### src/rtl/rv_pkg.sv
// Width helpers shared by the rv_* ready/valid building blocks.
package rv_pkg;

  // Bits needed to hold an occupancy value in the range 0..depth.
  function automatic int rv_cw(input int depth);
    return $clog2(depth + 1);
  endfunction

  // Bits needed to index depth entries, never less than one.
  function automatic int rv_pw(input int depth);
    return (depth <= 2) ? 1 : $clog2(depth);
  endfunction

endpackage

### src/rtl/rv_ring_ptr.sv
// Ring index register with synchronous clear, increment enable and explicit
// wrap from DEPTH-1 to 0, so DEPTH need not be a power of two.
module rv_ring_ptr
  import rv_pkg::*;
#(
  parameter int DEPTH = 4
) (
  input  logic                      clk,
  input  logic                      rst_n,
  input  logic                      clr,
  input  logic                      inc,
  output logic [rv_pw(DEPTH)-1:0]   ptr
);

  localparam int PW = rv_pw(DEPTH);

  logic [PW-1:0] ptr_q;
  logic [PW-1:0] ptr_d;

  always_comb begin
    ptr_d = ptr_q;
    if (clr) begin
      ptr_d = '0;
    end else if (inc) begin
      ptr_d = (ptr_q == PW'(DEPTH - 1)) ? '0 : ptr_q + PW'(1);
    end
  end

  always_ff @(posedge clk) begin
    if (!rst_n) begin
      ptr_q <= '0;
    end else begin
      ptr_q <= ptr_d;
    end
  end

  assign ptr = ptr_q;

endmodule

### src/rtl/rv_fifo_arr_gate.sv
// DEPTH-entry ready/valid FIFO of N lanes x DW bits with gated acceptance,
// flush, occupancy count and almost_full. Optional: RV_FIFO_ARR_BYPASS_EN.
module rv_fifo_arr_gate
  import rv_pkg::*;
#(
  parameter int N         = 1,
  parameter int DW        = 32,
  parameter int DEPTH     = 4,
  parameter int AF_THRESH = DEPTH - 1
) (
  input  logic                      clk,
  input  logic                      rst_n,
  input  logic                      s_valid,
  output logic                      s_ready,
  input  logic [DW-1:0]             s_data [0:N-1],
  input  logic                      gate_accept,
  input  logic                      flush,
  output logic                      m_valid,
  input  logic                      m_ready,
  output logic [DW-1:0]             m_data [0:N-1],
  output logic [rv_cw(DEPTH)-1:0]   count,
  output logic                      almost_full
);

  localparam int CW = rv_cw(DEPTH);
  localparam int PW = rv_pw(DEPTH);

  logic [CW-1:0] count_q;
  logic [CW-1:0] count_d;
  logic [PW-1:0] rd_ptr;
  logic [PW-1:0] wr_ptr;

  logic live;
  logic fifo_valid;
  logic push;
  logic pop_fifo;
  logic byp_take;
  logic wr_en;

  // Output-side qualifiers look only at registered state and the local
  // control inputs; m_ready never feeds s_ready.
  assign live        = rst_n && !flush;
  assign s_ready     = live && gate_accept && (count_q != CW'(DEPTH));
  assign fifo_valid  = live && (count_q != '0);
  assign almost_full = rst_n && (count_q >= CW'(AF_THRESH));
  assign push        = s_valid && s_ready;
  assign pop_fifo    = fifo_valid && m_ready;
  assign wr_en       = push && !byp_take;
  assign count       = count_q;

`ifdef RV_FIFO_ARR_BYPASS_EN
  logic byp_path;

  // Empty queue: the upstream beat is presented directly and, if taken
  // downstream in the same cycle, never touches storage.
  assign byp_path = live && (count_q == '0);
  assign m_valid  = byp_path ? (s_valid && gate_accept) : fifo_valid;
  assign byp_take = byp_path && s_valid && gate_accept && m_ready;
`else
  assign m_valid  = fifo_valid;
  assign byp_take = 1'b0;
`endif

  generate
    for (genvar gi = 0; gi < N; gi++) begin : g_lane
      logic [DW-1:0] lane_mem [DEPTH];

      always_ff @(posedge clk) begin
        if (wr_en) begin
          lane_mem[wr_ptr] <= s_data[gi];
        end
      end

`ifdef RV_FIFO_ARR_BYPASS_EN
      assign m_data[gi] = byp_path ? s_data[gi] : lane_mem[rd_ptr];
`else
      assign m_data[gi] = lane_mem[rd_ptr];
`endif
    end
  endgenerate

  always_comb begin
    count_d = count_q;
    if (flush) begin
      count_d = '0;
    end else if (wr_en && !pop_fifo) begin
      count_d = count_q + CW'(1);
    end else if (pop_fifo && !wr_en) begin
      count_d = count_q - CW'(1);
    end
  end

  always_ff @(posedge clk) begin
    if (!rst_n) begin
      count_q <= '0;
    end else begin
      count_q <= count_d;
    end
  end

  rv_ring_ptr #(.DEPTH(DEPTH)) u_wr_ptr (
    .clk   (clk),
    .rst_n (rst_n),
    .clr   (flush),
    .inc   (wr_en),
    .ptr   (wr_ptr)
  );

  rv_ring_ptr #(.DEPTH(DEPTH)) u_rd_ptr (
    .clk   (clk),
    .rst_n (rst_n),
    .clr   (flush),
    .inc   (pop_fifo),
    .ptr   (rd_ptr)
  );

endmodule

### config.mk
export PLATFORM = asap7
export DESIGN_NAME = rv_fifo_arr_gate
export DESIGN_NICKNAME = d
export VERILOG_FILES = /design/src/rtl/rv_pkg.sv /design/src/rtl/rv_ring_ptr.sv /design/src/rtl/rv_fifo_arr_gate.sv
export SDC_FILE = /design/constraint.sdc
export NUM_CORES = 1
export LEC_CHECK = 0
export ABC_AREA = 1
export BUFFER_PORTS_ARGS = -buffer_cell BUFx2_ASAP7_75t_R
export CELL_PAD_IN_SITES_DETAIL_PLACEMENT = 0
export CELL_PAD_IN_SITES_GLOBAL_PLACEMENT = 1
export CORE_ASPECT_RATIO = 2
export CORE_MARGIN = 1.2
export CORE_UTILIZATION = 40
export CORNER = WC
export DETAILED_ROUTE_END_ITERATION = 6
export PLACE_DENSITY_LB_ADDON = 0.25
export SYNTH_ARGS = -nofsm -noshare
export SYNTH_HDL_FRONTEND = slang
export SYNTH_SLANG_ARGS = --single-unit
### constraint.sdc
# times in ps, capacitances in fF
create_clock -name clk -period 440 [get_ports clk]
set_input_delay 110 -clock clk [delete_from_list [all_inputs] [get_ports clk]]
set_output_delay 110 -clock clk [all_outputs]
set_load 5 [all_outputs]
==> impl.org, run 1 <==
** Critical path
- Of all nets on the critical path, the largest fanout is 40.
- Arrival time at the worst endpoint :: 456 ps
- The worst setup path is launched from a flip-flop.
- The worst setup path is of the flip-flop to output port kind.
- The worst setup path is captured at an output port.
- Crit path required time :: approximately 330 ps

** Layout
- Multi-input logic area :: roughly 44 sq um
- Summed area of non-filler cells in the final layout :: 108 sq um
- In the final layout, the share of cells above drive strength 1 is 0.232.
- From synthesis to final layout, the design area changed by 19.5%.
- The layout has roughly 1,200 filler cells.
- Sequential Area :: around 40 sq um
- Net total in the final layout :: 796
- 0 antenna diodes ended up in the layout.

** Placed design
- Count of input and output buffers :: 75
- Hpwl dp :: between 1 and 1.5 mm
- Routability-driven placement finished with a final weighted congestion of 0.533.
- In this run the cell area measured after placement is around 99 sq um.

** Status
- Failing checks :: setup timing
- The run finished, with violations left.

** Die
- The die covers a little over 300 sq um.
- After floorplanning, the core was divided into 78 placement rows.
- Overall die width :: around 13 um
- Ports :: 76
- Chip height :: between 20 and 25 um
- The region available for standard cell placement spans between 200 and 250 sq um.
- Initial core utilization :: 0.406

** Timing
- After layout, the minimum clock period comes to between 500 and 600 ps.
- The hold violation total from the final report came to 0.
- The final-report max-slew violation count is 0.
- Final period util :: 1.29
- Worst Setup Slack, final :: -126 ps
- Least-Margin Pin Slew :: roughly 110 ps
- Hold WS :: around 23 ps
- Setup violations remaining at the end of the flow were counted as 35.
- Fmax :: approximately 1800 MHz
- Worst relative slew slack :: 0.664
- RSZ-0062 raised after global routing :: true
- Between clock sinks in the finished design, the worst skew comes to ~7.6 ps.

** Detailed routing
- M3 wire length :: 845 um
- In the detailed route, the total length drawn on M4 is 98 um.
- ANT nets after route :: 0
- The routed layout has ~5,700 vias.
- Detailed-route wire length :: 1.64 mm
- Drt first pass iters :: 3
- Detail-routed via count per cell :: just over 6
- After detailed routing, the average wire length per cell comes to 1.77 um.
- For this block, wires on M2 add up to approximately 650 um.
- For this run, design rule violations remaining after detail routing come to 0.
- First-iteration detailed-routing DRC count :: 74

** Clock tree
- Number of CTS-inserted buffers :: 17
- In this run the deepest clock path goes through 2 buffers.
- In this run the number of H-tree levels came out at 4.
- Clock network latency to the later pin of the worst-skew pair :: between 100 and 150 ps
- The cell sitting at the root of the clock tree is a BUFx4.
- After clock tree synthesis, the clock-pin slew on the worst setup and hold paths is ~24 ps.
- TritonCTS clock tree :: built
- For this design, the sink count on the clock tree is about 140.
- After clock tree synthesis, the flow added hold-fix buffers numbering 0.

** Synth
- Number of nets produced by synthesis :: around 700
- Among all flip-flop cells after synthesis, the most frequent one is DFFHQNx1.
- Yosys cell types :: 25
- DFFHQNx1 takes more of the synthesized area than any other cell.
- Share of async-settable or async-resettable flops after synthesis :: 0
- In this run the cell area of the synthesized design comes to around 90 sq um.
- Synth top cells by count :: AO21x1 (193), DFFHQNx1 (137), NOR2x1 (135), AOI21x1 (68), NAND2x1 (35)
- Among all cell types in the netlist, the one instantiated most often is AO21x1.
- Each instance of the synthesized netlist takes up on average 0.136 sq um.
- Counting flops and latches in the post-synthesis netlist gives ~140.
- Register area share after synthesis :: 0.443
- Of the post-synthesis cell area, the dominant cell type holds 0.443.
- Counting every instance in the synthesized netlist gives approximately 660.
- For this run, the number of Yosys warnings is 1.
- Sorting the synthesized cells by area gives the leading types as DFFHQNx1 (44%), AO21x1 (19%), NOR2x1 (13%), AOI21x1 (8.8%), NAND2x1 (3.4%).

** Pwr
- Total power divided by cell area :: 7430 nW/um^2
- Lkg Pwr :: about 1500 nW
- Peak supply drop :: 3720 uV

** GRT
- The number of global-route vias before repair is between 5,000 and 6,000.
- For this run, the total global-route usage over all layers was measured as 0.0684.
- In the global route stage, M3 resource usage came out at 0.141.
- M2 is the most crowded layer.
- Entering global routing, the biggest net connects 41 pins.
- The first global-routing pass estimated about 2.7 mm of wire.
- Total overflow reported by the global router :: 0
- In the global route stage, M4 resource usage came out at 0.0253.
- M2 usage :: 0.142

** Run
- Maximum capacitance violations :: 0

** Min path
- Type of the most critical hold path :: primary input to flip-flop
==> through the flow <==
step / instances / util / TNS, ps / total power (W) / setup slack (ps)
2_1_floorplan: 663 / - / 0 / 0.000422 / 34.4
3_3_place_gp: 883 / 0.446 / 0 / 0.000453 / 1.98
3_5_place_dp: 883 / 0.446 / 0 / 0.000454 / 1.36
4_1_cts: 923 / 0.482 / -3833 / 0.000808 / -125
5_1_grt: 927 / 0.486 / -4370 / 0.000823 / -141
6_report: 927 / 0.486 / -3808 / 0.000800 / -126
==> what timing repair did <==
item | 4_1_cts | 5_1_grt
pin swaps | 5 | 5
endpoints found under the setup margin | 38 | 76
setup buffers | 8 | 4
gates cloned | 0 | 0
gates resized for setup | 40 | 16
==> power breakdown <==
part           internal (W)  total (W)  switching [W]
sequential         0.000320   0.000333      0.0000127
combinational     0.0000533   0.000113      0.0000590
clock              0.000231   0.000354       0.000123
==> registers in the layout, indices dropped and copies added (netlist names), named ones only <==
signal	flops
g_lane.lane_mem	128
u_rd_ptr.ptr	2
count	3
u_wr_ptr.ptr	2
==> layer usage <==
| metal | vias to the layer above | share of wire |
|---|---|---|
| M1 | 2405 | - |
| M2 | 3062 | 0.39 |
| M3 | 167 | 0.51 |
| M4 | 50 | 0.060 |
| M5 | 0 | 0.031 |
| M6 | 0 | 0 |
| M7 | - | 0 |
==> final timing paths <==
check,end,slack (ps),startpoint,depth (start not counted)
max,m_data[2],-126,flip-flop,5
min,g_lane[0].lane_mem[1][27]$_DFFE_PP_,23,s_data[27],3
max reg2reg,g_lane[0].lane_mem[3][16]$_DFFE_PP_,16,count[1]$_SDFFE_PP0P_,10
min reg2reg,g_lane[0].lane_mem[1][25]$_DFFE_PP_,77,g_lane[0].lane_mem[1][25]$_DFFE_PP_,1
==> cell type report <==
| cell class | count | area share |
|---|---|---|
| clock buffers | 24 | 0.0541 |
| clock inverters | 8 | 0.00677 |
| inverters | 15 | 0.00758 |
| multi-input cells | 461 | 0.409 |
| flip-flops and latches | 137 | 0.371 |
| well taps | 156 | 0.0422 |
| repair buffers | 126 | 0.109 |
==> worst max-delay path, cell delays in order (launching register included) <==
cell and delay, ps:
DFFHQNx3 127, BUFx12f 48, AO21x1 44, AO21x1 35
NAND2x1 21, BUFx3 37
==> cells by family (layout without fill, tap and decap cells) <==
logic type	after synthesis	in the layout	synth area share
flops	137	137	0.443
compound gates	266	266	0.282
buf+inv	65	173	0.0713
xor+xnor	1	1	0.00178
simple gates	194	194	0.202
==> layout by cell type (no fill, tap or decap), types with 3 or more instances in the layout <==
cell / n
AND3x1: 3
AO21x1: 193
AOI21x1: 68
BUFx10: 17
BUFx2: 69
BUFx24: 5
BUFx3: 31
BUFx6f: 25
DFFHQNx1: 135
INVx1: 10
INVx3: 5
INVx5: 3
NAND2x1: 35
NAND3x1: 5
NOR2x1: 134
NOR2x2: 3
OAI21x1: 4
OR3x1: 3
Power figures use the tool's default switching activity.
==> run 2: changes to the inputs <==
Settings changed: PLACE_DENSITY_LB_ADDON 0.25 to 0.1, RECOVER_POWER set to 50.
==> run 2 against run 1 <==
The run still ends with setup timing unresolved. Largest power group is now sequential cells. Maximum frequency increased by 0.89%. Non-clock buffer count fell by 2. Count of clock-buffer cells in the layout up 6. Critical path depth is 1 higher. Hold slack better by 1.6 ps. Clock skew shrank 0.15 ps. Critical path type unchanged.
==> impl.org, run 2 (synthesized netlist as in run 1, its figures left out) <==
** Clock tree
- Clock tree synthesis selected as its root buffer the cell BUFx4.
- TritonCTS built the clock tree.
- Num Clock Sinks :: 137 (unchanged)
- The worst-skew pair later-pin latency was 124 ps (about the same).
- The clock buffer count from CTS was 17 (unchanged).
- Count of hold-fix buffers inserted at cts :: 0 (unchanged)
- Clk pin slew, worst setup/hold paths :: 22 ps (about the same)
- H-tree levels :: 4 (unchanged)
- The clock tree buffer depth was 2 (unchanged).

** Layout
- Leaving out fill and tap cells, the most frequent cell in the layout is AO21x1.
- Register name with the most flops :: g_lane.lane_mem
- Final design utilization :: 0.475 (-0.0103)
- The fraction of layout instances using a drive strength above 1 is 0.230 (-0.00200).
- In the layout the commonest cells are AO21x1 (193), DFFHQNx1 (135), NOR2x1 (133).
- Summed area of non-filler cells in the final layout :: 105 sq um (-2.1%)
- Number of antenna diodes :: 0 (unchanged)
- The register cell area after layout came to 40.0 sq um (unchanged).
- Flip-flop count of the largest register, all copies and words added :: 128 (unchanged)
- The footprint of the multi-input gates came to 43.7 sq um (-0.70%).
- The count of nets after finishing came to 794 (-0.25%).
- Area growth syn-to-layout :: 17.0%
- Fillers :: 1,190 (+2.1%)

** Critical path
- Sequence of cells on the critical path :: INVx4 > BUFx3 > AO21x1 > AO21x1 > NAND2x1 > BUFx2
- Cell class contributing the biggest share of worst-path delay :: flip-flops
- The most numerous cell type found on the critical path is AO21x1.
- STA classifies the critical path endpoint as an output port.
- Following the worst setup path forward leads to its endpoint at m_data[1].
- Maximum fanout count along the critical path :: 7 (-83%)
- Startpoint type of the worst setup path :: flip-flop
- The number of buffer and inverter instances along the worst setup path is 3 (+1).
- Crit path required time :: 330 ps (about the same)
- R2R depth :: 10 (unchanged)
- Highest-delay cell along the critical path :: DFFHQNx3
- Arrival time at the worst endpoint :: 452 ps (-5 ps)
- The endpoint identified for the worst register-to-register timing path is g_lane[0].lane_mem[3][14]$_DFFE_PP_.
- Highest cell delay on the worst timing path :: 130 ps (+3 ps)
- The setup slack of the worst register-to-register path was -27 ps (-43 ps).
- The total stage count of the critical path is 6 (+1).
- The critical path is of the flip-flop to output port type.
- The worst register-to-register path begins at count[1]$_SDFFE_PP0P_.

** Die
- Initial core utilization :: 0.406 (unchanged)
- Overall die width :: 13.0 um (unchanged)
- The die outline area came to 307 sq um (unchanged).
- The number of ports placed on the die boundary is 76 (unchanged).
- CORE AREA :: 222 sq um (unchanged)
- The die height is 23.6 um (unchanged).
- Rows :: 78 (unchanged)

** Timing
- The hold violation total from the final report came to 0 (unchanged).
- The final-report max-slew violation count came to 0 (unchanged).
- Worst Skew :: 7.46 ps (-0.146 ps)
- Tmin final :: 562 ps (-4.99 ps)
- Final period util :: 1.28 (-0.0113)
- Fmax :: 1780 MHz (+0.89%)
- Worst Setup Slack, final :: -122 ps (+4.99 ps)
- The worst-case headroom to the max-slew limit is 0.645 (-0.0192).
- Setup violations, final :: 87 (+150%)
- Least-Margin Pin Slew :: 114 ps (+6.15 ps)
- The final-layout worst hold slack came to 24.8 ps (+1.63 ps).
- Setup repair after global routing could not meet its margin everywhere.
- The setup TNS is -4235 ps (-426 ps).

** GRT
- The global-route usage over all layers is 0.0690 (+0.000609).
- Pin count of the biggest net entering global routing :: 35 (-15%)
- Via count of the first global-routing pass :: 5,517 (-1.1%)
- Total overflow reported by the global router :: 0 (unchanged)
- First-pass GRT wire length :: 2.71 mm (+1.3%)

** Detailed routing
- Detail-routed via count per cell :: 6.14 (about the same)
- The number of nets with antenna violations after detailed routing is 0 (unchanged).
- The routed wirelength normalized by instance count was 1.80 um (+1.6%).
- Overall via count from detail_route :: 5,677 (-0.12%)
- The detailed-routing iteration count for the pre-antenna-repair pass is 4 (+1).
- First-iteration detailed-routing DRC count :: 90 (+22%)
- The total routed wirelength came to 1.67 mm (+1.4%).
- Total DRC errors in the routed layout :: 0 (unchanged)

** Min path
- The path class of the tightest hold or removal check is primary input to flip-flop.
- Hold_sp :: s_data[27]

** Placed design
- Hpwl dp :: 1.14 mm (-3.3%)
- The final weighted congestion in routability-driven placement was 0.520 (-2.6%).
- The quantity of I/O buffers inserted on ports was 75 (unchanged).
- Dpl cell area :: 98.4 sq um (-0.41%)
- Pre-CTS WS :: 2.83 ps (+1.47 ps)

** Run
- Maximum capacitance violations :: 0 (unchanged)

** Pwr
- The power per cell area is 6740 nW/um^2 (-9.3%).
- Lkg Pwr :: 1400 nW (-3.6%)
- Peak supply drop :: 4380 uV (+18%)

** Status
- The flow ran to the end, but the final reports show violations.
- Failing checks :: setup timing
run 2: cell count changes in the layout (fill, tap and decap cells not counted), moves of 2 or more:
cell,change
BUFx12f,+4
INVx3,-2
INVx2,+2
BUFx24,-5
BUFx6f,-13
INVx6,-2
BUFx3,-6
BUFx2,+16
BUFx4f,+5
BUFx10,+2
INVx5,-3
run 2: metal layers:
metal  GRT usage  vias up  wire length (um)
M7             0        -                 0
M6             0        0                 0
M5        0.0222        0                48
M4        0.0307       45               105
M3         0.134      174               810
M2         0.152     3055               700
M1             -     2403                 -
run 2: area by class of cell:
| class | count | area share |
|---|---|---|
| clock buffer | 30 | 0.0434 |
| clock inverter | 2 | 0.00138 |
| inverter | 15 | 0.00747 |
| multi-input combinational | 461 | 0.415 |
| sequential | 137 | 0.379 |
| tap | 156 | 0.0431 |
| timing repair buffer | 124 | 0.110 |
run 2: what timing repair did:
action | 4_1_cts | 5_1_grt
setup buffers | 11 | 2
gates cloned | 0 | 1
gates resized for setup | 34 | 27
setup endpoints to repair | 38 | 84
pin swaps | 3 | 5
run 2: worst min-delay path by stage:
stage                                          end  slack [ps]  cells after the start
6_report       g_lane[0].lane_mem[0][27]$_DFFE_PP_          25                      3
2_1_floorplan  g_lane[0].lane_mem[1][21]$_DFFE_PP_          74                      1
4_1_cts        g_lane[0].lane_mem[1][28]$_DFFE_PP_          20                      3
3_3_place_gp    g_lane[0].lane_mem[1][9]$_DFFE_PP_          77                      1
5_1_grt        g_lane[0].lane_mem[1][30]$_DFFE_PP_          17                      3
3_5_place_dp    g_lane[0].lane_mem[1][9]$_DFFE_PP_          78                      1
run 2: power breakdown:
group / total, W / internal, W / switching (W) / leakage, nW
Sequential: 0.000333 / 0.000320 / 0.0000124 / 450
Combinational: 0.000112 / 0.0000525 / 0.0000587 / 860
Clock: 0.000265 / 0.000159 / 0.000106 / 90.1
Total: 0.000710 / 0.000532 / 0.000177 / 1400
run 2: stage by stage:
| stage | instances | total power [W] |
|---|---|---|
| after floorplan | 663 | 0.000422 |
| after global placement | 880 | 0.000452 |
| after detailed placement | 880 | 0.000453 |
| after CTS | 923 | 0.000717 |
| after global routing | 925 | 0.000733 |
| final | 925 | 0.000710 |
run 2: worst min-delay path: cells and delay by family:
| family | cells | cell delay [ps] |
|---|---|---|
| buf+inv | 1 | 30 |
| compound gates | 1 | 12 |
| simple gates | 1 | 18 |
==> run 3: changes to the inputs <==
Settings changed: CELL_PAD_IN_SITES_DETAIL_PLACEMENT 0 to 1.
==> run 3 against run 2 <==
The flow still finishes with violations (setup timing). Register-to-register slack lost 13 ps. Cell area grew 3.1%. Maximum frequency grew 0.35%. Clock power grew 21%. Count of clock-buffer cells in the layout grew 1. Via count grew 2.8%. Non-clock buffer count grew 6. Hold slack gained 0.67 ps. Largest power group unchanged.
==> impl.org, run 3 (synthesized netlist as in run 1, its figures left out) <==
** Critical path
- Maximum fanout count along the critical path :: 8 (+1)
- The critical path is of the flip-flop to output port type.
- Startpoint type of the worst setup path :: flip-flop
- Kind of end point of the critical path :: output port
- Slack of the worst reg-to-reg path :: -40 ps (-13 ps)
- Crit path required time :: 330 ps (about the same)
- Arrival time at the worst endpoint :: 450 ps (-2 ps)
- The count of cells along the worst register-to-register path was 10 (unchanged).
- Worst reg2reg endpoint :: g_lane[0].lane_mem[3][29]$_DFFE_PP_
- Worst r2r src :: count[1]$_SDFFE_PP0P_

** Layout
- Fillers :: 1,438 (+21%)
- g_lane.lane_mem holds more flip-flops than any other register.
- Commonest cells after routing, fill and taps aside :: AO21x1 (193), DFFHQNx1 (135), NOR2x1 (134)
- From synthesis to final layout, the design area changed by 20.6%.
- The number of flip-flops under the largest register name came to 128 (unchanged).
- The antenna diode count is 0 (unchanged).
- The count of nets after finishing was 800 (+0.76%).
- Summed area of non-filler cells in the final layout :: 109 sq um (+3.1%)
- Leaving out fill and tap cells, the most frequent cell in the layout is AO21x1.
- The fraction of layout instances using a drive strength above 1 was 0.234 (+0.00338).

** GRT
- Pin count of the biggest net entering global routing :: 33 (-5.7%)
- GR Util M3 :: 0.152 (+0.0182)
- Overall global routing resource usage :: 0.0746 (+0.00558)
- Most Crowded Layer GR :: M2
- The M4 usage came to 0.0285 (-0.00223).
- Total overflow reported by the global router :: 0 (unchanged)
- M2 usage :: 0.159 (+0.00763)
- First-pass GRT wire length :: 2.91 mm (+7.3%)
- The number of global-route vias before repair came to 5,833 (+5.7%).

** Placed design
- The post-placement setup slack was 1.40 ps (-1.43 ps).
- Hpwl dp :: 1.19 mm (+4.7%)
- The instance area after placement is 98.4 sq um (unchanged).
- The quantity of I/O buffers inserted on ports is 75 (unchanged).
- The final weighted congestion in routability-driven placement was 0.520 (unchanged).

** Timing
- The final-report max-slew violation count is 0 (unchanged).
- Tmin final :: 560 ps (-1.96 ps)
- Least-Margin Pin Slew :: 153 ps (+39.1 ps)
- The minimum setup slack in the final design was -120 ps (+1.96 ps).
- Count of final hold-check violations :: 0 (unchanged)
- The worst-case headroom to the max-slew limit was 0.523 (-0.122).
- Setup violations, final :: 78 (-10%)
- The timing-limited maximum frequency is 1790 MHz (+0.35%).
- TNS Setup :: -4851 ps (-617 ps)
- The ratio of final minimum period to clock period is 1.27 (-0.00445).
- The setup clock skew after layout came to 7.20 ps (-0.261 ps).
- RSZ-0062 raised after global routing :: true

** Detailed routing
- ANT nets after route :: 0 (unchanged)
- The initial detailed-routing violation count came to 80 (-11%).
- Detail-routed via count per cell :: 6.27 (+2.1%)
- Average wire length per cell after detail routing :: 1.96 um (+8.9%)
- The detailed-route via count is 5,835 (+2.8%).
- Drt first pass iters :: 2 (-2)
- Detailed-route wire length :: 1.83 mm (+9.6%)
- Total DRC errors in the routed layout :: 0 (unchanged)

** Status
- The checks that failed: setup timing.
- Run status :: finished with violations

** Pwr
- Switching part of the total power :: 0.236 (-0.0131)
- Reg power frac :: 0.434 (-0.035)
- The static leakage power came to 1520 nW (+8.5%).
- The part of the power in the clock network is 0.418 (+0.045).
- The peak supply drop was 4000 uV (-8.7%).
- The power per cell area came to 7070 nW/um^2 (+5.0%).
- Total power :: 0.000768 W (+8.2%)
- Net switching component of the power :: 0.000181 W (+2.5%)
- Internal Power :: 0.000586 W (+10%)
- Combinational power share :: 0.148 (-0.010)

** Die
- Chip height :: 23.6 um (unchanged)
- Ports :: 76 (unchanged)
- The die outline area came to 307 sq um (unchanged).
- The die width is 13.0 um (unchanged).
- Initial core utilization :: 0.406 (unchanged)
- Rows :: 78 (unchanged)
- The area of the placeable core was 222 sq um (unchanged).

** Clock tree
- TritonCTS built the clock tree.
- Clock tree root buffer cell :: BUFx4
- Num Clock Sinks :: 137 (unchanged)
- Clk pin slew, worst setup/hold paths :: 22 ps (about the same)
- The clock buffer count from CTS came to 17 (unchanged).
- H-tree levels :: 4 (unchanged)
- Buffers from clock root to sink, at most :: 2 (unchanged)
- Clock network latency to the later pin of the worst-skew pair :: 124 ps (about the same)

** Min path
- Min-Delay Endpoint :: g_lane[0].lane_mem[1][11]$_DFFE_PP_
- The min-delay analysis places its worst path in the category primary input to flip-flop.
- Hold_sp :: s_data[11]
- The worst hold path cell count is 3 (unchanged).

** Run
- Maximum capacitance violations :: 0 (unchanged)
-- run 3: worst max path at each step --
| stage | start | cells past startpoint | slack, ps | to |
|---|---|---|---|---|
| global route | flip-flop | 6 | -137 | m_data[26] |
| CTS | flip-flop | 6 | -124 | m_data[11] |
| global placement | rst_n | 8 | 7 | g_lane[0].lane_mem[0][15]$_DFFE_PP_ |
| floorplan | flip-flop | 5 | 34 | m_data[0] |
| detailed placement | rst_n | 8 | 1 | g_lane[0].lane_mem[0][15]$_DFFE_PP_ |
| finish | flip-flop | 6 | -120 | m_data[2] |
-- run 3: worst max-delay path, cell delays in order (launching register included) --
cell and delay (ps):
DFFHQNx3 116, BUFx6f 47, BUFx12f 33, AO21x1 32
AO21x1 36, NAND2x1 23, BUFx3 39
-- run 3: final cells by class --
type | instances | area, sq um | share of cell area
clock inverters | 1 | 0.0729 | 0.000671
repair buffers | 130 | 13.5 | 0.124
flip-flops and latches | 137 | 40.0 | 0.368
well taps | 156 | 4.55 | 0.0419
inverters | 15 | 0.846 | 0.00778
multi-input cells | 461 | 43.9 | 0.404
clock buffers | 31 | 5.85 | 0.0538
-- run 3: power by group through the flow --
stage / logic, W / clock network, W / registers [W]
after CTS: 0.000115 / 0.000328 / 0.000334
after global placement: 0.000110 / 0 / 0.000343
after floorplan: 0.0000802 / 0 / 0.000341
final: 0.000114 / 0.000321 / 0.000333
after detailed placement: 0.000110 / 0 / 0.000343
after global routing: 0.000120 / 0.000337 / 0.000334
-- run 3: per-layer routing --
layer	wire length, um	up-vias
M1	-	2414
M2	759	3213
M3	923	162
M4	91	46
M5	51	0
M6	0	0
M7	0	-
-- run 3: timing repair --
| item | in CTS | in global routing |
|---|---|---|
| cloned | 6 | 1 |
| setup endpoints to repair | 38 | 86 |
| setup buffers | 12 | 0 |
| pin swaps | 18 | 3 |
| gates resized for setup | 78 | 21 |
| hold buffers | 0 | 0 |
-- run 3: stage by stage --
stage	utilization	instances	hold WS [ps]
after floorplan	-	663	74.2
after detailed placement	0.444	880	78.1
final	0.490	931	25.5
after global placement	0.444	880	77.1
after global routing	0.490	931	17.6
after CTS	0.488	930	19.8
